[config.mk]
export PLATFORM = asap7
export DESIGN_NAME = rx_arb_push_flat
export DESIGN_NICKNAME = d
export VERILOG_FILES = /design/src/rtl/rx_arb_push_if.sv /design/src/rtl/rx_arb_push.sv /design/src/flat_wrapper.sv
export SDC_FILE = /design/constraint.sdc
export NUM_CORES = 1
export LEC_CHECK = 0
export ABC_CLOCK_PERIOD_IN_PS = 690
export BUFFER_PORTS_ARGS = -buffer_cell BUFx2_ASAP7_75t_R
export CORE_MARGIN = 2
export CORE_UTILIZATION = 49
export CORNER = WC
export CTS_BUF_LIST = BUFx16f_ASAP7_75t_R
export CTS_CLUSTER_DIAMETER = 8
export DETAILED_ROUTE_END_ITERATION = 10
export GPL_TIMING_DRIVEN = 1
export PLACE_DENSITY = 0.79
export SYNTH_ARGS = -nofsm -noshare
export SYNTH_HDL_FRONTEND = slang
export SYNTH_SLANG_ARGS = --single-unit
export TNS_END_PERCENT = 5
[constraint.sdc]
# times in ps, capacitances in fF
create_clock -name clk -period 690 [get_ports clk]
set_input_delay 138 -clock clk [delete_from_list [all_inputs] [get_ports clk]]
set_output_delay 138 -clock clk [all_outputs]
set_load 0.5 [all_outputs]
[src/rtl/rx_arb_push_if.sv]
// rx_arb_push_if
// Bundles the sender push handshake, the FIFO write side and the status
// outputs of rx_arb_push.
//   master : the sender/FIFO environment (drives req, data, pop)
//   slave  : rx_arb_push itself (drives ack, write, data_in, status)
// Signals:
//   fifo_push_req  [PORTS]      per-sender toggle request
//   fifo_push_data [SIZE*PORTS] item of sender i at [SIZE*i +: SIZE]
//   fifo_push_ack  [PORTS]      per-sender toggle acknowledge
//   fifo_write                  one-cycle FIFO write strobe
//   fifo_data_in   [SIZE]       item written with fifo_write
//   fifo_pop                    consumer removed one FIFO entry
//   grant_port     [GW]         sender index of the current write
//   credits        [CW]         free FIFO entries tracked by the arbiter
//   err_overflow                sticky: pop seen with all credits free
interface rx_arb_push_if #(
  parameter int SIZE  = 8,
  parameter int PORTS = 5,
  parameter int DEPTH = 4
);
  localparam int GW = (PORTS > 1) ? $clog2(PORTS) : 1;
  localparam int CW = $clog2(DEPTH + 1);

  logic [PORTS-1:0]      fifo_push_req;
  logic [SIZE*PORTS-1:0] fifo_push_data;
  logic [PORTS-1:0]      fifo_push_ack;
  logic                  fifo_write;
  logic [SIZE-1:0]       fifo_data_in;
  logic                  fifo_pop;
  logic [GW-1:0]         grant_port;
  logic [CW-1:0]         credits;
  logic                  err_overflow;

  modport master (
    output fifo_push_req, fifo_push_data, fifo_pop,
    input  fifo_push_ack, fifo_write, fifo_data_in, grant_port, credits,
           err_overflow
  );

  modport slave (
    input  fifo_push_req, fifo_push_data, fifo_pop,
    output fifo_push_ack, fifo_write, fifo_data_in, grant_port, credits,
           err_overflow
  );
endinterface

[src/rtl/rx_arb_push.sv]
// rx_arb_push
// Receive-side push arbiter. PORTS senders offer items over two-phase
// (toggle) req/ack handshakes; one winner per cycle is written into the
// downstream input-buffer FIFO. Free FIFO slots are tracked locally with
// credits so a write never targets a full FIFO.
// Ports:
//   clk    single clock, posedge
//   reset  synchronous, active-high
//   bus    rx_arb_push_if.slave (handshakes, FIFO write side, status)
// Parameters:
//   SIZE  item width, PORTS sender count (>=2), DEPTH FIFO entries (>=1),
//   MODE  0 = fixed priority (lowest index), 1 = round-robin

// Per-sender handshake lane: owns the ack toggle and exposes "pending".
module rx_arb_push_lane (
  input  logic clk,
  input  logic reset,
  input  logic i_req,
  input  logic i_grant,
  output logic o_ack,
  output logic o_pend
);
  logic r_ack;

  always_ff @(posedge clk) begin
    if (reset)        r_ack <= 1'b0;
    else if (i_grant) r_ack <= ~r_ack;
  end

  assign o_ack  = r_ack;
  // Two-phase handshake: an item is outstanding while req and ack differ.
  assign o_pend = i_req ^ r_ack;
endmodule

module rx_arb_push #(
  parameter int SIZE  = 8,
  parameter int PORTS = 5,
  parameter int DEPTH = 4,
  parameter int MODE  = 1
) (
  input  logic          clk,
  input  logic          reset,
  rx_arb_push_if.slave  bus
);
  localparam int GW = (PORTS > 1) ? $clog2(PORTS) : 1;
  localparam int CW = $clog2(DEPTH + 1);

  logic [PORTS-1:0]           w_pend;
  logic [PORTS-1:0]           w_ack;
  logic [PORTS-1:0]           w_gnt_vec;
  logic [PORTS-1:0][SIZE-1:0] w_data;

  logic [GW-1:0]   w_base;
  logic [GW:0]     w_dist;
  logic [GW:0]     w_best;
  logic [GW-1:0]   w_win;
  logic            w_found;
  logic            w_elig;
  logic            w_grant;

  logic [GW-1:0]   r_rr;
  logic            r_write;
  logic [SIZE-1:0] r_data;
  logic [GW-1:0]   r_gp;
  logic [CW-1:0]   r_credits;
  logic            r_err;

  assign w_data = bus.fifo_push_data;

  // ---------------------------------------------------------------------
  // Handshake lanes
  // ---------------------------------------------------------------------
  for (genvar i = 0; i < PORTS; i++) begin : g_lane
    rx_arb_push_lane u_lane (
      .clk     (clk),
      .reset   (reset),
      .i_req   (bus.fifo_push_req[i]),
      .i_grant (w_gnt_vec[i]),
      .o_ack   (w_ack[i]),
      .o_pend  (w_pend[i])
    );
  end

  // ---------------------------------------------------------------------
  // Winner select
  // Each pending port is ranked by its distance above the search base,
  // measured modulo PORTS; the smallest distance wins. Fixed priority is
  // simply round-robin with the base pinned at port 0.
  // ---------------------------------------------------------------------
  assign w_base = (MODE == 1) ? r_rr : '0;

  always_comb begin
    w_found = 1'b0;
    w_best  = '0;
    w_win   = '0;
    w_dist  = '0;
    for (int j = 0; j < PORTS; j++) begin
      if ((GW+1)'(j) >= {1'b0, w_base})
        w_dist = (GW+1)'(j) - {1'b0, w_base};
      else
        w_dist = (GW+1)'(j) + (GW+1)'(PORTS) - {1'b0, w_base};
      if (w_pend[j] && (!w_found || (w_dist < w_best))) begin
        w_found = 1'b1;
        w_best  = w_dist;
        w_win   = GW'(j);
      end
    end
  end

  // A pop in the same cycle frees a slot on this edge, so it makes a
  // grant legal even with zero credits.
  assign w_elig    = (r_credits != '0) || bus.fifo_pop;
  assign w_grant   = w_found && w_elig;
  assign w_gnt_vec = w_grant ? (PORTS'(1) << w_win) : '0;

  // ---------------------------------------------------------------------
  // Write port, pointer and credit state
  // ---------------------------------------------------------------------
  always_ff @(posedge clk) begin
    if (reset) begin
      r_write   <= 1'b0;
      r_data    <= '0;
      r_gp      <= '0;
      r_rr      <= '0;
      r_credits <= CW'(DEPTH);
      r_err     <= 1'b0;
    end else begin
      r_write <= w_grant;
      if (w_grant) begin
        r_data <= w_data[w_win];
        r_gp   <= w_win;
        r_rr   <= (w_win == GW'(PORTS - 1)) ? '0 : w_win + GW'(1);
      end
      // Grant and pop together cancel; a pop with every slot already free
      // has nothing to return and is flagged instead.
      case ({w_grant, bus.fifo_pop})
        2'b10: r_credits <= r_credits - CW'(1);
        2'b01: begin
          if (r_credits < CW'(DEPTH)) r_credits <= r_credits + CW'(1);
          else                        r_err     <= 1'b1;
        end
        default: ;
      endcase
    end
  end

  assign bus.fifo_push_ack = w_ack;
  assign bus.fifo_write    = r_write;
  assign bus.fifo_data_in  = r_data;
  assign bus.grant_port    = r_gp;
  assign bus.credits       = r_credits;
  assign bus.err_overflow  = r_err;
endmodule

[src/flat_wrapper.sv]
// flat-port wrapper written by rule: the top's interface ports become plain ports
module rx_arb_push_flat 
#(
  parameter int SIZE  = 8,
  parameter int PORTS = 5,
  parameter int DEPTH = 4,
  parameter int MODE  = 1
)
  (clk, reset, bus_fifo_push_req, bus_fifo_push_data, bus_fifo_pop, bus_fifo_push_ack, bus_fifo_write, bus_fifo_data_in, bus_grant_port, bus_credits, bus_err_overflow);
  rx_arb_push_if #(.SIZE(SIZE), .PORTS(PORTS), .DEPTH(DEPTH)) bus_i ();
  input  logic clk;
  input  logic reset;
  input wire logic [$bits(bus_i.fifo_push_req)-1:0] bus_fifo_push_req;
  input wire logic [$bits(bus_i.fifo_push_data)-1:0] bus_fifo_push_data;
  input wire logic [$bits(bus_i.fifo_pop)-1:0] bus_fifo_pop;
  output wire logic [$bits(bus_i.fifo_push_ack)-1:0] bus_fifo_push_ack;
  output wire logic [$bits(bus_i.fifo_write)-1:0] bus_fifo_write;
  output wire logic [$bits(bus_i.fifo_data_in)-1:0] bus_fifo_data_in;
  output wire logic [$bits(bus_i.grant_port)-1:0] bus_grant_port;
  output wire logic [$bits(bus_i.credits)-1:0] bus_credits;
  output wire logic [$bits(bus_i.err_overflow)-1:0] bus_err_overflow;
  assign bus_i.fifo_push_req = bus_fifo_push_req;
  assign bus_i.fifo_push_data = bus_fifo_push_data;
  assign bus_i.fifo_pop = bus_fifo_pop;
  assign bus_fifo_push_ack = bus_i.fifo_push_ack;
  assign bus_fifo_write = bus_i.fifo_write;
  assign bus_fifo_data_in = bus_i.fifo_data_in;
  assign bus_grant_port = bus_i.grant_port;
  assign bus_credits = bus_i.credits;
  assign bus_err_overflow = bus_i.err_overflow;
  rx_arb_push #(.SIZE(SIZE), .PORTS(PORTS), .DEPTH(DEPTH), .MODE(MODE)) u_core (.clk(clk), .reset(reset), .bus(bus_i));
endmodule
[asap7_excerpts/config.mk]
# Some lines of asap7/config.mk
# The design's config.mk overrides what is set with ?=.
export DONT_USE_CELLS          = *x1p*_ASAP7* *xp*_ASAP7*
export DONT_USE_CELLS          += SDF* ICG*
export IO_PLACER_H             ?= M4
export IO_PLACER_V             ?= M5
export MIN_ROUTING_LAYER       ?= M2
export MIN_CLK_ROUTING_LAYER   ?= M4
export MAX_ROUTING_LAYER       ?= M7
[asap7_excerpts/tech.lef]
# Some lines of asap7/lef/asap7_tech_1x_201209.lef
LAYER M1
  TYPE ROUTING ;
  DIRECTION VERTICAL ;
  PITCH 0.036 ;
  WIDTH 0.018 ;
END M1
LAYER M2
  TYPE ROUTING ;
  DIRECTION HORIZONTAL ;
  WIDTH 0.018 ;
  PITCH 0.045 0.036 ;
END M2
LAYER M3
  TYPE ROUTING ;
  DIRECTION VERTICAL ;
  PITCH 0.036 ;
  WIDTH 0.018 ;
END M3
LAYER M4
  TYPE ROUTING ;
  DIRECTION HORIZONTAL ;
  PITCH 0.048 ;
  WIDTH 0.024 ;
END M4
LAYER M5
  TYPE ROUTING ;
  DIRECTION VERTICAL ;
  PITCH 0.048 ;
  WIDTH 0.024 ;
END M5
LAYER M6
  TYPE ROUTING ;
  DIRECTION HORIZONTAL ;
  PITCH 0.064 ;
  WIDTH 0.032 ;
END M6
LAYER M7
  TYPE ROUTING ;
  DIRECTION VERTICAL ;
  PITCH 0.064 ;
  WIDTH 0.032 ;
  TYPE ROUTING ;
  DIRECTION VERTICAL ;
END M7
# Some lines of asap7/lef/asap7sc7p5t_28_R_1x_220121a.lef
SITE asap7sc7p5t
  CLASS CORE ;
  SIZE 0.054 BY 0.270 ;
END asap7sc7p5t
[asap7_excerpts/setRC.tcl]
# Some lines of asap7/setRC.tcl
# kohm/um and fF/um, for estimates until the routed wires are extracted.
set_layer_rc -layer M2 -resistance 4.62311E-02 -capacitance 1.84542E-01
set_layer_rc -layer M3 -resistance 3.63251E-02 -capacitance 1.53955E-01
set_layer_rc -layer M4 -resistance 2.03083E-02 -capacitance 1.89434E-01
set_layer_rc -layer M5 -resistance 1.93005E-02 -capacitance 1.71593E-01
set_layer_rc -layer M6 -resistance 1.18619E-02 -capacitance 1.76146E-01
set_layer_rc -layer M7 -resistance 1.25311E-02 -capacitance 1.47030E-01
set_wire_rc -signal -resistance 3.23151E-02 -capacitance 1.73323E-01
set_wire_rc -clock -resistance 5.13971E-02 -capacitance 1.44549E-01
[asap7_excerpts/cells.lib]
/* Excerpt of the cell library that the flow read, with its values unchanged. It holds, for a
   selection of cell families, the type with the most total area after synthesis of run 1. It also
   covers part of the worst setup path after layout of run 1. Some of that path's arcs have their
   delay table, in full. Where several tables fit an arc's edges, the slowest sets its delay; tables
   that set no delay on this path are left out. All files have the units and conditions of the
   first. Other cells, attributes and tables are omitted. */
/* asap7/lib/NLDM/asap7sc7p5t_AO_RVT_SS_nldm_211120.lib.gz */
library (asap7sc7p5t_AO_RVT_SS_nldm_211120) {
  delay_model : table_lookup;
  capacitive_load_unit (1,ff);
  leakage_power_unit : "1pW";
  time_unit : "1ps";
  voltage_unit : "1V";
  input_threshold_pct_fall : 50;
  input_threshold_pct_rise : 50;
  nom_temperature : 100;
  nom_voltage : 0.63;
  output_threshold_pct_fall : 50;
  output_threshold_pct_rise : 50;
  slew_lower_threshold_pct_fall : 10;
  slew_lower_threshold_pct_rise : 10;
  slew_upper_threshold_pct_fall : 90;
  slew_upper_threshold_pct_rise : 90;
  operating_conditions (PVT_0P63V_100C) {
    process : 1;
    temperature : 100;
    voltage : 0.63;
  }
  lu_table_template (delay_template_7x7_x1) {
    variable_1 : input_net_transition;
    variable_2 : total_output_net_capacitance;
  }
  cell (AO221x1_ASAP7_75t_R) {
    area : 0.1458;
    leakage_power () {
      value : 1552.65;
    }
    pin (Y) {
      direction : output;
      function : "(A1 * A2) + (B1 * B2) + (C)";
      timing () {
        related_pin : "C";
        timing_sense : positive_unate;
        timing_type : combinational;
        when : "(A1 * !A2 * B1 * !B2)";
        cell_fall (delay_template_7x7_x1) {
          index_1 ("5, 10, 20, 40, 80, 160, 320");
          index_2 ("0.72, 1.44, 2.88, 5.76, 11.52, 23.04, 46.08");
          values ( \
            "44.5211, 50.0708, 59.1052, 74.6377, 103.326, 159.32, 270.799", \
            "45.744, 51.2952, 60.3548, 75.8818, 104.581, 160.579, 272.059", \
            "47.9478, 53.4969, 62.5718, 78.1235, 106.804, 162.802, 274.279", \
            "52.3965, 57.9364, 67.005, 82.5627, 111.244, 167.252, 278.733", \
            "60.3718, 66.1051, 75.2431, 90.8903, 119.599, 175.581, 287.059", \
            "71.2987, 77.32, 86.9095, 102.962, 132.137, 188.337, 299.791", \
            "86.3335, 92.8805, 103.001, 119.635, 149.086, 205.603, 317.65" \
          );
        }
      }
    }
    pin (A1) {
      direction : input;
      capacitance : 0.437155;
    }
    pin (A2) {
      direction : input;
      capacitance : 0.404668;
    }
    pin (B1) {
      direction : input;
      capacitance : 0.483656;
    }
    pin (B2) {
      direction : input;
      capacitance : 0.451061;
    }
    pin (C) {
      direction : input;
      capacitance : 0.447895;
    }
  }
}
/* asap7/lib/NLDM/asap7sc7p5t_OA_RVT_SS_nldm_211120.lib.gz */
library (asap7sc7p5t_OA_RVT_SS_nldm_211120) {
  cell (OA21x2_ASAP7_75t_R) {
    area : 0.10206;
    leakage_power () {
      value : 2495.68;
    }
    pin (Y) {
      direction : output;
      function : "(A1 * B) + (A2 * B)";
    }
    pin (A1) {
      direction : input;
      capacitance : 0.513005;
    }
    pin (A2) {
      direction : input;
      capacitance : 0.542924;
    }
    pin (B) {
      direction : input;
      capacitance : 0.531608;
    }
  }
}
/* asap7/lib/NLDM/asap7sc7p5t_SEQ_RVT_SS_nldm_220123.lib */
library (asap7sc7p5t_SEQ_RVT_SS_nldm_220123) {
  cell (DFFHQNx1_ASAP7_75t_R) {
    area : 0.2916;
    leakage_power () {
      value : 3148.24;
    }
    pin (QN) {
      direction : output;
      function : "IQN";
    }
    pin (CLK) {
      direction : input;
      capacitance : 0.446638;
    }
    pin (D) {
      direction : input;
      capacitance : 0.524726;
    }
    ff (IQN,IQNN) {
      clocked_on : "CLK";
      next_state : "!D";
    }
  }
}
/* asap7/lib/NLDM/asap7sc7p5t_SIMPLE_RVT_SS_nldm_211120.lib.gz */
library (asap7sc7p5t_SIMPLE_RVT_SS_nldm_211120) {
  lu_table_template (delay_template_7x7_x1) {
    variable_1 : input_net_transition;
    variable_2 : total_output_net_capacitance;
  }
  cell (AND2x2_ASAP7_75t_R) {
    area : 0.08748;
    leakage_power () {
      value : 2258.46;
    }
    pin (Y) {
      direction : output;
      function : "(A * B)";
    }
    pin (A) {
      direction : input;
      capacitance : 0.447496;
    }
    pin (B) {
      direction : input;
      capacitance : 0.490388;
    }
  }
  cell (AND3x1_ASAP7_75t_R) {
    area : 0.08748;
    pin (Y) {
      direction : output;
      function : "(A * B * C)";
      timing () {
        related_pin : "B";
        timing_sense : positive_unate;
        timing_type : combinational;
        cell_fall (delay_template_7x7_x1) {
          index_1 ("5, 10, 20, 40, 80, 160, 320");
          index_2 ("0.72, 1.44, 2.88, 5.76, 11.52, 23.04, 46.08");
          values ( \
            "21.2872, 25.2997, 32.601, 46.6957, 74.6211, 130.326, 241.637", \
            "23.0361, 27.0457, 34.3671, 48.4684, 76.4043, 132.106, 243.427", \
            "26.694, 30.712, 38.0448, 52.1525, 80.0903, 135.803, 247.126", \
            "32.9208, 37.0478, 44.3985, 58.5406, 86.488, 142.225, 253.532", \
            "41.2088, 45.5253, 53.1073, 67.4023, 95.4054, 151.091, 262.417", \
            "51.7763, 56.5005, 64.3904, 78.7913, 106.837, 162.709, 273.983", \
            "64.6743, 69.9823, 78.302, 93.1438, 121.319, 177.171, 288.703" \
          );
        }
      }
    }
    pin (A) {
      direction : input;
      capacitance : 0.548668;
    }
    pin (B) {
      direction : input;
      capacitance : 0.511133;
    }
    pin (C) {
      direction : input;
      capacitance : 0.510343;
    }
  }
}
---- Word-level counts from Yosys, hierarchy flattened ----
Cells that the tools add are included.
storage, ports and cells
  word-level logic and storage cells ...... 93
  register bits after elaboration ......... 24
  input bits .............................. 48
operators by class
  add/subtract/negate cells ............... 13
  magnitude comparators ................... 11
  equal/unequal tests ..................... 4
  bitwise gates (word level) .............. 11
  mux-type cells .......................... 24
  reduce and logical (&&, ||, !) cells .... 18
  shifts and indexed selects .............. 1
operator list
  cell                 count
  $mux 4               9
  $bmux 8 s3           1
  $lt 4x4->1           4
  $sub 3x3->4 const A  4
  $mux 3               3
  $mux 8               1
  $sub 1x3->4 const A  2
  $sub 2x3->4 const A  2
  $sub 4x3->4 const A  2
  $add 3x1->3 const B  2
  $ge 1x3->1 const A   2
  $ge 2x3->1 const A   2
  $mux 1               6
  $not 1->1            6
  $pmux 3 s2           1
  $logic_and 1x1->1    5
  $logic_or 1x1->1     5
  $mux 5               1
  $shl 1x3->5 const A  1
  $xor 1x1->1          5
  $logic_not 1->1      4
  $lt 3x4->1 const B   1
  $mux 2               2
  $reduce_and 2->1     2
  9 further kinds      9

---- Depth between registers and ports, before layout ----
Gate-level depths: netlist of run 1.
  depth in word-level cells ............... 23
  depth in mapped cells ................... 14
  mapped depth without buffers ............ 10

---- Modules after synthesis ----
A second synthesis of run 1 with hierarchy kept.
unflattened totals
  cells, all modules ...................... 296
  area total of the unflattened synthesis .. 34.453 um^2
by module, submodules not included
  module            area an instance (um^2)  cells each  instances  seq. area each (um^2)
  rx_arb_push       30.370                   271         1          5.540
  rx_arb_push_lane  0.816                    5           5          0.292

---- Worst setup path after synthesis of run 1 ----
OpenSTA, ideal clock, no wires.
  kind .................................... input to register
  from .................................... in bus_fifo_push_req[1]
  to ...................................... reg u_core.g_lane[2].u_lane.r_ack
  data arrival time ....................... 671.9 ps
  required time ........................... 681.8 ps
  stages .................................. 12
  path buffers ............................ 2
  setup slack ............................. 9.9 ps
  path through ............................ XOR2x2 > AO32x1 > OA21x2 > OR3x1 > OAI21x1 > AO221x1 > AO221x2 > BUFx6f > BUFx12f > AND4x1 > XNOR2x2 > AND2x4
on the way
  longest elaborated chain between the ends .. 17
  elaborated cells on any way between the ends .. 28
RTL lines
  item                                              line                                    text
  from (decl)                                       flat_wrapper.sv:13                      input wire logic [$bits(bus_i.fifo_push_req)-1:0] bus_fifo_push_req;
  $xor 1x1->1 *                                     rx_arb_push.sv:32                       assign o_pend = i_req ^ r_ack;
  $logic_and 1x1->1 *                               rx_arb_push.sv:102                      if (w_pend[j] && (!w_found || (w_dist < w_best))) begin
  $mux 4 or $mux 1 (tied branches)                  rx_arb_push.sv:102
  $lt 4x4->1 or $logic_not 1->1 (tied branches)     rx_arb_push.sv:102
  $logic_or 1x1->1                                  rx_arb_push.sv:102
  $logic_and 1x1->1                                 rx_arb_push.sv:102
  $mux 4 or $mux 1 (tied branches)                  rx_arb_push.sv:102
  $lt 4x4->1 or $logic_not 1->1 (tied branches)     rx_arb_push.sv:102
  $logic_or 1x1->1                                  rx_arb_push.sv:102
  $logic_and 1x1->1                                 rx_arb_push.sv:102
  $mux 4 or $mux 1 (tied branches)                  rx_arb_push.sv:102
  $lt 4x4->1 or $logic_not 1->1 (tied branches)     rx_arb_push.sv:102
  $logic_or 1x1->1                                  rx_arb_push.sv:102
  $logic_and 1x1->1                                 rx_arb_push.sv:102
  $mux 3 or $mux 1 (tied branches)                  rx_arb_push.sv:102
  $shl 1x3->5 or $logic_and 1x1->1 (tied branches)  rx_arb_push.sv:114, rx_arb_push.sv:113
  $mux 5 *                                          rx_arb_push.sv:114                      assign w_gnt_vec = w_grant ? (PORTS'(1) << w_win) : '0;
  to (signal assigned)                              rx_arb_push.sv:27                       else if (i_grant) r_ack <= ~r_ack;
  to (decl)                                         rx_arb_push.sv:23                       logic r_ack;
Mark *: on every way between the ends. The rest lies on a longest branch, timed or not.
A chain may end at the register's enable or synchronous reset.

---- Final worst setup path of run 1 ----
  from .................................... in bus_fifo_push_req[0]
  to ...................................... reg u_core.r_data[2] (netlist: u_core.bus.fifo_data_in[2])
on the way
  longest elaborated chain between the ends .. 20
  elaborated cells on any way between the ends .. 33
RTL lines
  item                                           line                text
  $xor 1x1->1 *                                  rx_arb_push.sv:32
  $mux 4 or $mux 1 (tied branches)               rx_arb_push.sv:102
  $lt 4x4->1 or $logic_not 1->1 (tied branches)  rx_arb_push.sv:102
  $logic_or 1x1->1                               rx_arb_push.sv:102
  $logic_and 1x1->1                              rx_arb_push.sv:102
  $mux 4 or $mux 1 (tied branches)               rx_arb_push.sv:102
  $lt 4x4->1 or $logic_not 1->1 (tied branches)  rx_arb_push.sv:102
  $logic_or 1x1->1                               rx_arb_push.sv:102
  [... 4 more ...]                               n/a
  $logic_and 1x1->1                              rx_arb_push.sv:102
  $mux 4 or $mux 1 (tied branches)               rx_arb_push.sv:102
  $lt 4x4->1 or $logic_not 1->1 (tied branches)  rx_arb_push.sv:102
  $logic_or 1x1->1                               rx_arb_push.sv:102
  $logic_and 1x1->1                              rx_arb_push.sv:102
  $mux 3                                         rx_arb_push.sv:102
  $bmux 8 s3                                     rx_arb_push.sv:130  r_data <= w_data[w_win];
  $mux 8 (implied by the code)                   rx_arb_push.sv:130
  to (signal assigned)                           rx_arb_push.sv:130
  to (decl)                                      rx_arb_push.sv:63   logic [SIZE-1:0] r_data;
Mark *: on every way between the ends. The rest lies on a longest branch, timed or not. The select of a mux whose other input is x is not followed.

---- Cells and area after synthesis of run 1, for the excerpt's cell types ----
cells by type
  library cell                   count  area of all instances (um^2)
  DFFHQNx1                       24     6.998
  AND2x2                         27     2.362
  AO221x1                        14     2.041
  OA21x2                         20     2.041
  AND3x1                         19     1.662
  types not in the excerpt (28)  169    17.306
  all cells                      273    32.411

---- Cell delays on the worst setup path of the routed design of run 1 ----
With extracted wires. A load is pins plus wire; the timer also models wire resistance, so a delay can differ from the table's value at that load.
launch
  kind .................................... input to register
  arrival at the input port ............... 138.0 ps
arcs
  library cell  pins     edge in and out  input wire delay (ps)  slew at the input (ps)  fanout  load capacitance (fF)  cell delay (ps)  arrival at the output (ps)
  BUFx2         A to Y   fall to fall     0.0                    0.2                     1       0.96                   24.5             162.6
  XOR2x2        B to Y   fall to rise     0.1                    12.4                    7       4.78                   63.0             225.6
  BUFx2         A to Y   rise to rise     1.0                    44.4                    9       7.11                   56.9             283.5
  AND3x1        C to Y   rise to rise     0.4                    58.1                    2       1.10                   47.1             331.0
  AND2x2        B to Y   rise to rise     0.1                    26.8                    1       0.71                   32.1             363.2
  OR3x1         C to Y   rise to rise     0.1                    13.5                    1       1.23                   27.0             390.3
  AOI22x1       A2 to Y  rise to fall     0.1                    23.3                    1       0.49                   15.9             406.2
  AO221x1       B2 to Y  fall to fall     0.0                    24.0                    1       0.45                   44.6             450.8
  AO221x2       A2 to Y  fall to fall     0.0                    16.2                    12      9.07                   82.9             533.8
  BUFx2         A to Y   fall to fall     2.1                    65.2                    8       4.34                   55.8             591.6
  AND3x1        B to Y   fall to fall     0.2                    31.2                    1       0.53                   29.1             620.9
  AO221x1       C to Y   fall to fall     0.1                    11.4                    1       0.85                   47.1             668.0
  OA211x2       A2 to Y  fall to fall     0.1                    20.2                    1       0.60                   49.0             717.0
end of the path
  data arrival time ....................... 717.1 ps
  required time ........................... 733.3 ps
  setup slack ............................. 16.3 ps

==> impl_metrics.yaml, run 1 <==
synth:
  synthCells: 273
  syn-mean-instance-area_um2: 0.119
  ys_seq_area_share_pct: 21.6
  syn_nets: 321
  synth.area.top_cells: "DFFHQNx1 (22%), AND2x2 (7.3%), AO221x1 (6.3%), OA21x2 (6.3%), OA211x2 (5.4%)"
  yosysTopAreaCell: "DFFHQNx1"
  synth_top_area_share_pct: 21.6
  synth-seq-cells: 24
  synth_area_um2: 32.4
  yosysWarnings: 1
  yosys.cell_types.count: 33
clocking:
  clk_latency_ps: 52
  cts_tree: "built"
  post_cts_resized: 0
  cts_buffer_depth: 2
  root_buffer: "BUFx16f"
  numClockSinks: 24
  cts_made_buffers: 3
  clk_pin_slew_ps: 17
  cts-htree-levels: 1
power:
  p_comb_share_pct: 73.7
  powerDensity_mw_per_mm2: 9710
  power_frac_clock_pct: 9.2
  seqPwrFrac_pct: 17.1
  p_sw_mw: 0.147
  power_mw: 0.393
  leakage_nw: 497
  peakVddDrop_v: 0.00313
  internal_power_mw: 0.246
  swShare_pct: 37.4
floorplan:
  core-area_um2: 63.0
  rows: 29
  die_y_um: 12.1
  dieWidth_um: 12.1
  start_util_pct: 51.4
  die_area_um2: 147
  ios: 69
setup_path:
  endpoint_kind: "flop"
  cp_slowest_cell: "AO221x2"
  cp.required_ps: 733
  path_class: "input port to flop"
  critPathArrivalTime_ps: 717
  crit_buf_inv: 3
  crit_path_frequent_cell: "BUFx2"
  critPathMaxStageDelay_ps: 83
  cp_cell_sequence: "BUFx2 -> XOR2x2 -> BUFx2 -> AND3x1 -> AND2x2 -> OR3x1 -> AOI22x1 -> AO221x1 -> AO221x2 -> BUFx2 -> AND3x1 -> AO221x1 -> OA211x2"
  critical_path.top_delay_family: "compound AO/OA/AOI/OAI gates"
  crit_path_max_fanout: 12
  start_kind: "input port"
cells_and_area:
  multiInputGateArea_um2: 21.7
  final_nets: 405
  utilization_pct: 64.3
  antenna_cells: 0
  fin_area_um2: 40.5
  regArea_um2: 7.00
  synthToLayoutAreaGrowth_pct: 25.0
  drive_gt1_share_pct: 56.2
  nFillCells: 364
run_status:
  status: "complete, no violations"
sta:
  holdWs_ps: 99.1
  skew_ps: 2.71
  slew_headroom_pct: 49.9
  tightest_slew_ps: 160
  hold_violations: 0
  rsz0062_at_grt: "false"
  fin_crit_sh_pct: 97.6
  final.setup.tns_ps: 0
  final-setup-viol-count: 0
  layout_min_cycle_time_ps: 674
  max_clock_freq_ghz: 1.48
  final_max_slew_viol_count: 0
grt:
  grt_pass1_wl_mm: 1.29
  grt_use_total_pct: 6.59
  grt_pass1_vias: 2622
  grt_max_degree: 19
  gr-total-overflow: 0
detailed_routing:
  via_per_inst: 6.87
  dr.pass1.iters: 4
  drc: 0
  drt_iter0_drc: 134
  via_count: 2845
  wl_per_cell_um: 1.99
  ant_nets: 0
  wl_um: 822
place:
  gp_congestion: 0.587
  dp_hpwl_um: 689
  numPortBuffers: 68
  placed_area_um2: 39.3
min_path:
  hold_path.class: "flop to flop"
flow_run:
  drv_cap: 0
tightest hold or removal path, delay by kind of cell, from the launching register on:
kind	cells	cell delay (ps)
compound gates	1	31
flops	1	76
simple gates	1	11
cell usage in the layout (no fill, tap or decap), types with 2 or more instances in the layout:
cell | netlist | final
BUFx2 | 15 | 99
AND5x1 | 2 | 2
AOI22x1 | 4 | 4
OR2x2 | 3 | 3
BUFx16f | 0 | 3
INVx1 | 26 | 26
AND2x2 | 27 | 27
BUFx3 | 8 | 6
AO22x1 | 11 | 11
OA21x2 | 20 | 20
NOR2x1 | 6 | 6
AO21x1 | 13 | 13
AND3x1 | 19 | 19
AO221x1 | 14 | 14
OA211x2 | 15 | 15
AO32x1 | 6 | 6
OR3x1 | 9 | 9
OAI21x1 | 5 | 5
NAND2x1 | 15 | 15
XNOR2x2 | 9 | 9
XOR2x2 | 5 | 5
INVx2 | 1 | 2
DFFHQNx1 | 24 | 24
AO22x2 | 2 | 2
AND2x4 | 3 | 3
cell type report:
cell class	instances	area share, %
clock inverter	1	0.144
timing repair buffer	106	19.5
clock buffer	3	2.37
tap	58	4.17
sequential	24	17.3
inverter	27	2.95
multi-input combinational	195	53.6
worst paths after layout:
path,start,end,slack [ps],cells after the start
setup / recovery,bus_fifo_push_req[0],u_core.bus.fifo_data_in[2],16,13
hold / removal,u_core.bus.err_overflow,u_core.bus.err_overflow,99,2
setup reg to reg,u_core.g_lane[0].u_lane.o_ack,u_core.bus.fifo_data_in[2],24,12
hold reg to reg,u_core.bus.err_overflow,u_core.bus.err_overflow,99,2
synthesized netlist by cell type:
cell type   n
AO211x2     1
AO22x1     11
AOI22x1     4
NOR2x1      6
AND3x1     19
AND2x4      3
DFFHQNx1   24
BUFx12f     1
OAI21x1     5
OA31x2      1
BUFx2      15
OA21x2     20
AND5x1      2
OA211x2    15
AO32x1      6
AO22x2      2
BUFx3       8
NOR2x2      1
AOI211x1    1
BUFx6f      3
AO221x2     1
AO21x1     13
XNOR2x2     9
INVx2       1
NAND2x1    15
AND2x2     27
NAND3x2     1
INVx1      26
XOR2x2      5
AND4x1      1
AO221x1    14
OR2x2       3
OR3x1       9
timing repair:
| action | 4_1_cts | 5_1_grt |
|---|---|---|
| setup buffers | 0 | 3 |
| hold buffers | 0 | 0 |
| setup endpoints to repair | 0 | 4 |
per-layer routing:
| metal | track usage (%) | vias to the layer above | routed length, um |
|---|---|---|---|
| M1 | - | 1137 | - |
| M2 | 14.6 | 1466 | 304 |
| M3 | 12.8 | 201 | 370 |
| M4 | 1.87 | 41 | 90 |
| M5 | 2.74 | 0 | 57 |
| M6 | 0 | 0 | 0 |
| M7 | 0 | - | 0 |
sequential cells by signal, summed over array words and instances (netlist names):
signal                      flops
u_core.r_rr                     3
u_core.bus.fifo_data_in         8
u_core.bus.grant_port           3
u_core.bus.err_overflow         1
u_core.bus.fifo_write           1
u_core.g_lane.u_lane.o_ack      5
u_core.bus.credits              3
through the flow:
| step | setup slack (ps) | std cells |
|---|---|---|
| after CTS | 14.6 | 411 |
| after global routing | 5.14 | 414 |
| after global placement | -34.3 | 407 |
| after floorplan | 9.90 | 273 |
| after detailed placement | -40.1 | 407 |
| final | 16.3 | 414 |
kinds of logic after synthesis:
kind of cell,count (synthesis),share of synthesized area [%]
compound gates,94,35.0
xor+xnor,14,6.93
buf+inv,54,11.4
flops,24,21.6
simple gates,87,25.1
power by group through the flow:
stage | Sequential [mW] | Combinational [mW] | Clock, mW
after global placement | 0.0679 | 0.284 | 0
after detailed placement | 0.0681 | 0.286 | 0
after floorplan | 0.0672 | 0.247 | 0
after CTS | 0.0672 | 0.287 | 0.0363
final | 0.0671 | 0.290 | 0.0362
after global routing | 0.0679 | 0.304 | 0.0375
No activity file was read; power rests on OpenSTA's default activity.
==> run 2, diff against run 1 <==
--- a/config.mk
+++ b/config.mk
@@ -14,8 +14,10 @@
 export CTS_CLUSTER_DIAMETER = 8
 export DETAILED_ROUTE_END_ITERATION = 10
 export GPL_TIMING_DRIVEN = 1
-export PLACE_DENSITY = 0.79
+export PLACE_DENSITY = 0.78
 export SYNTH_ARGS = -nofsm -noshare
 export SYNTH_HDL_FRONTEND = slang
+export SYNTH_HIERARCHICAL = 1
+export SYNTH_MINIMUM_KEEP_SIZE = 0
 export SYNTH_SLANG_ARGS = --single-unit
 export TNS_END_PERCENT = 5
==> run 2 against run 1 <==
  * Synthesized cell count rose by 8.4%
  * Final area rose by 2.5%
  * First-iteration DRC count fell by 63%
  * Register-to-register slack improved by 43 ps
  * Critical path depth fell by 3
  * Critical endpoint is now u_core/bus.fifo_data_in[6]
  * Final cell count rose by 3.6%
  * Sequential share of layout area fell by 0.42 points
  * Global-route usage barely moved
==> impl_metrics.yaml, run 2 <==
place:
  dp_hpwl_um: 691
  numPortBuffers: 68
  placed_area_um2: 40.5
  gp_congestion: 0.590
synth:
  ys_async_sr_fraction_pct: 0
  yosys.cell_types.count: 42
  ys.flop_type: "DFFHQNx1"
  synth_area_um2: 34.5
  synthTopCellsByCount: "INVx1 (39), DFFHQNx1 (24), AND2x2 (21), AO21x1 (21)"
  synth.most_common_cell: "INVx1"
  synthCells: 296
  synth_top_area_share_pct: 20.3
  yosysTopAreaCell: "DFFHQNx1"
  synth.area.top_cells: "DFFHQNx1 (20%), OA211x2 (5.4%), AND2x2 (5.3%), AO21x1 (5.3%), INVx1 (5.0%)"
  syn-mean-instance-area_um2: 0.116
  synth-seq-cells: 24
  syn_nets: 344
  yosysWarnings: 38
  ys_seq_area_share_pct: 20.3
detailed_routing:
  dr.pass1.iters: 2
  via_per_inst: 6.80
  ant_nets: 0
  wl_per_cell_um: 1.95
  drt_iter0_drc: 49
  drc: 0
  wl_um: 837
  via_count: 2918
clocking:
  cts-htree-levels: 1
  cts_hold_buffers: 0
  cts_setup_buffers: 0
  root_buffer: "BUFx16f"
  cts_tree: "built"
  cts_buffer_depth: 2
  numClockSinks: 24
  clk_latency_ps: 51
  post_cts_resized: 0
  cts_made_buffers: 3
  clk_pin_slew_ps: 17
setup_path:
  endpoint_kind: "flop"
  r2r_slack_ps: 66
  rr_startpoint: "u_core/g_lane[1].u_lane/o_ack"
  worstRegToRegCells: 10
  crit_path_max_fanout: 11
  cp.required_ps: 723
  path_class: "flop to flop"
  critPathArrivalTime_ps: 657
  r2r-end: "u_core/bus.fifo_data_in[6]"
  start_kind: "flop"
min_path:
  worstHoldPathCells: 2
  hold_end: "u_core/bus.grant_port[1]"
  hold_path.class: "flop to flop"
  hp-start: "u_core/bus.grant_port[1]"
sta:
  hold_violations: 0
  layout_min_cycle_time_ps: 624
  final-setup-viol-count: 0
  final_max_slew_viol_count: 0
  max_clock_freq_ghz: 1.60
  fin_crit_sh_pct: 90.4
  final.setup.tns_ps: 0
  slew_headroom_pct: 58.1
  skew_ps: 2.52
  tightest_slew_ps: 134
  rsz0062_at_grt: "false"
  holdWs_ps: 95.3
floorplan:
  die_area_um2: 153
  start_util_pct: 51.1
  die_y_um: 12.4
  core-area_um2: 67.4
  ios: 69
  rows: 30
  dieWidth_um: 12.4
power:
  powerDensity_mw_per_mm2: 10100
  peakVddDrop_v: 0.00330
  power_mw: 0.421
  leakage_nw: 497
grt:
  grt_max_degree: 16
  grt_pass1_wl_mm: 1.33
  grt_pass1_vias: 2727
  gr-total-overflow: 0
  grt_use_total_pct: 6.63
cells_and_area:
  final_common_cell: "BUFx2"
  synthToLayoutAreaGrowth_pct: 20.6
  utilization_pct: 61.7
  antenna_cells: 0
  final_nets: 418
  layout_common_cells: "BUFx2 (84), INVx1 (39), DFFHQNx1 (24), AO21x1 (21), AND2x2 (21)"
  fin_area_um2: 41.5
  drive_gt1_share_pct: 51.8
  largest_register_ffs: 8
run_status:
  status: "complete, no violations"
flow_run:
  drv_cap: 0
-- run 2: cell count changes after synthesis, sizes merged, moves of 11 or more --
cell   previous run  this run
AO221            15         0
INV              27        41
AOI21             0        13
AO22             13         1
OR2               3        14
-- run 2: cell families after synthesis --
| group | synth area share [%] |
|---|---|
| AO/OA/AOI/OAI | 34.4 |
| AND/OR/NAND/NOR | 27.5 |
| buffers and inverters | 11.5 |
| flip-flops | 20.3 |
| XOR/XNOR | 6.26 |
-- run 2: per-stage QoR --
| stage | worst slack, ps | cells |
|---|---|---|
| after global routing | 46.4 | 429 |
| after global placement | 12.7 | 425 |
| after floorplan | 27.3 | 296 |
| after detailed placement | 9.71 | 425 |
| final | 66.4 | 429 |
| after CTS | 65.4 | 429 |
-- run 2: final cells by class --
cell class / count / area, um^2
well taps: 60 / 1.75
clock buffers: 3 / 0.962
inverters: 41 / 1.91
multi-input cells: 214 / 23.5
flip-flops and latches: 24 / 7.00
clock inverters: 1 / 0.0729
fillers: 410 / 25.8
repair buffers: 86 / 6.36
-- run 2: where the power goes --
group / internal, mW / switching, mW / total (mW)
Clock: 0.0240 / 0.0122 / 0.0362
Sequential: 0.0584 / 0.0118 / 0.0703
Combinational: 0.159 / 0.155 / 0.315
Total: 0.242 / 0.179 / 0.421
-- run 2: critical path, stage by stage (launching register included) --
cell,delay (ps)
DFFHQNx1,96
XNOR2x2,78
OR3x1,48
AO21x1,51
AND2x4,43
OA31x2,73
OR2x2,56
OA211x2,49
OA211x2,56
AOI21x1,20
OA22x2,34
-- run 2: metal layers --
metal	track usage (%)	vias up	wire, um
M1	-	1156	-
M2	14.5	1498	291
M3	12.4	209	364
M4	2.17	55	95
M5	3.43	0	85
M6	0	0	0
M7	0	-	0
-- run 2: worst max path at each step --
stage,start,end,slack [ps],cells past startpoint
floorplan,bus_fifo_push_req[2],u_core/g_lane[1].u_lane/o_ack,27,13
global placement,bus_fifo_push_req[1],u_core/bus.fifo_data_in[6],13,11
detailed placement,bus_fifo_push_req[1],u_core/bus.fifo_data_in[6],10,11
CTS,u_core/g_lane[1].u_lane/o_ack,u_core/bus.fifo_data_in[6],65,10
global route,u_core/g_lane[0].u_lane/o_ack,u_core/bus.fifo_data_in[2],46,11
finish,u_core/g_lane[1].u_lane/o_ack,u_core/bus.fifo_data_in[6],66,10
==> run 3, diff against run 2 <==
--- a/config.mk
+++ b/config.mk
@@ -14,7 +14,7 @@
 export CTS_CLUSTER_DIAMETER = 8
 export DETAILED_ROUTE_END_ITERATION = 10
 export GPL_TIMING_DRIVEN = 1
-export PLACE_DENSITY = 0.78
+export PLACE_DENSITY = 0.87
 export SYNTH_ARGS = -nofsm -noshare
 export SYNTH_HDL_FRONTEND = slang
 export SYNTH_HIERARCHICAL = 1
==> run 3 against run 2 <==
  * Sequential power is 3% higher
  * Flip-flop and latch count is the same
  * Die area unchanged
  * Critical endpoint is now u_core/bus.credits[0]
  * Critical path depth increased by 1
  * Clock skew is 0.15 ps higher
  * Global-route usage down 0.34 points
  * Largest power group unchanged
==> impl_metrics.yaml, run 3 (synthesis results as in run 2) <==
detailed_routing:
  routedLengthm2_um: 273
  dr.pass1.iters: 4
  ant_nets: 0
  wl_um: 820
  wl_m3_um: 382
  drt_iter0_drc: 52
  via_per_inst: 6.80
  drc: 0
  wl_per_cell_um: 1.92
  wl_m4_um: 84
  via_count: 2898
setup_path:
  start_kind: "input port"
  cp.required_ps: 722
  endpoint_kind: "flop"
  critPathArrivalTime_ps: 662
  path_class: "input port to flop"
  crit_path_max_fanout: 9
sta:
  max_clock_freq_ghz: 1.59
  fin_crit_sh_pct: 91.3
  tightest_slew_ps: 155
  final.setup.tns_ps: 0
  final-setup-viol-count: 0
  skew_ps: 2.67
  rsz0062_at_grt: "false"
  layout_min_cycle_time_ps: 630
  slew_headroom_pct: 51.4
  final_max_slew_viol_count: 0
  hold_violations: 0
cells_and_area:
  layout_common_cells: "BUFx2 (81), INVx1 (39), DFFHQNx1 (24), AO21x1 (21), AND2x2 (21)"
  largest_register_ffs: 8
  regArea_um2: 7.00
  fin_cells: 426
  multiInputGateArea_um2: 23.5
  drive_gt1_share_pct: 51.4
  final_nets: 415
  synthToLayoutAreaGrowth_pct: 19.9
  final_common_cell: "BUFx2"
  nFillCells: 358
  antenna_cells: 0
grt:
  gr-total-overflow: 0
  grt_use_total_pct: 6.28
  grt_pass1_wl_mm: 1.29
  grt_pass1_vias: 2691
  grt_max_degree: 15
power:
  leakage_nw: 494
  peakVddDrop_v: 0.00338
  powerDensity_mw_per_mm2: 10200
clocking:
  cts_buffer_depth: 2
  clk_latency_ps: 51
  cts_made_buffers: 3
  cts_tree: "built"
  cts-htree-levels: 1
  post_cts_resized: 0
  numClockSinks: 24
  clk_pin_slew_ps: 16
  cts_setup_buffers: 0
  cts_hold_buffers: 0
  root_buffer: "BUFx16f"
floorplan:
  ios: 69
  die_y_um: 12.4
  core-area_um2: 67.4
  dieWidth_um: 12.4
  start_util_pct: 51.1
  rows: 30
  die_area_um2: 153
min_path:
  hold_path.class: "flop to flop"
place:
  dp_cells: 422
  gp_congestion: 0.607
  numPortBuffers: 68
  dp_hpwl_um: 684
flow_run:
  drv_cap: 0
run_status:
  status: "complete, no violations"
## run 3: cell types whose count changed in the layout (fill, tap and decap cells not counted)
cell   previous run  this run
BUFx2            84        81
## run 3: where the power goes
group / total (mW) / internal, mW / switching [mW] / leakage, nW
clock network: 0.0358 / 0.0240 / 0.0118 / 22.3
registers: 0.0721 / 0.0585 / 0.0136 / 67.4
logic: 0.312 / 0.158 / 0.154 / 404
total: 0.420 / 0.241 / 0.179 / 494
## run 3: path summary, 6_finish.rpt
kind                                                    start                          to  slack (ps)  cells after the start
worst min register to register       u_core/bus.grant_port[1]    u_core/bus.grant_port[1]          95                      2
worst max-delay path                     bus_fifo_push_req[1]       u_core/bus.credits[0]          60                     11
worst min-delay path                 u_core/bus.grant_port[1]    u_core/bus.grant_port[1]          95                      2
worst max register to register  u_core/g_lane[1].u_lane/o_ack  u_core/bus.fifo_data_in[7]          63                     10
## run 3: final cells by class
class / count / share of cell area, %
tap: 60 / 4.23
inverter: 41 / 4.62
clock inverter: 1 / 0.176
timing repair buffer: 83 / 14.9
clock buffer: 3 / 2.33
sequential: 24 / 16.9
multi-input combinational: 214 / 56.8
## run 3: per-stage QoR
stage               instance area [um^2]  power (mW)  worst slack [ps]  util [%]  hold WS [ps]
floorplan                           34.5       0.346              27.3         -          95.1
global placement                    40.3       0.381              10.9      59.8          93.8
detailed placement                  40.3       0.385              1.86      59.8          94.8
CTS                                 41.3       0.421              62.0      61.3          95.1
global route                        41.3       0.437              46.7      61.3          97.7
finish                              41.3       0.420              60.0      61.3          95.3
## run 3: critical path, cell delays in order
cell and delay [ps]:
BUFx2 24, XNOR2x2 60, AO21x2 45, AO211x2 59
NAND2x2 23, OR4x1 93, BUFx2 52, OR2x2 44
OA22x2 49, XNOR2x2 45, AND2x2 28
## run 3: metal layers
metal  global-route usage (%)  vias to the layer above  share of wire (%)
M2                       13.3                     1499                 33
M4                       1.23                       59                 10
M6                          0                        0                  0
M3                       12.8                      189                 47
M7                          0                        -                  0
M1                          -                     1149                  -
M5                       3.19                        2                9.8
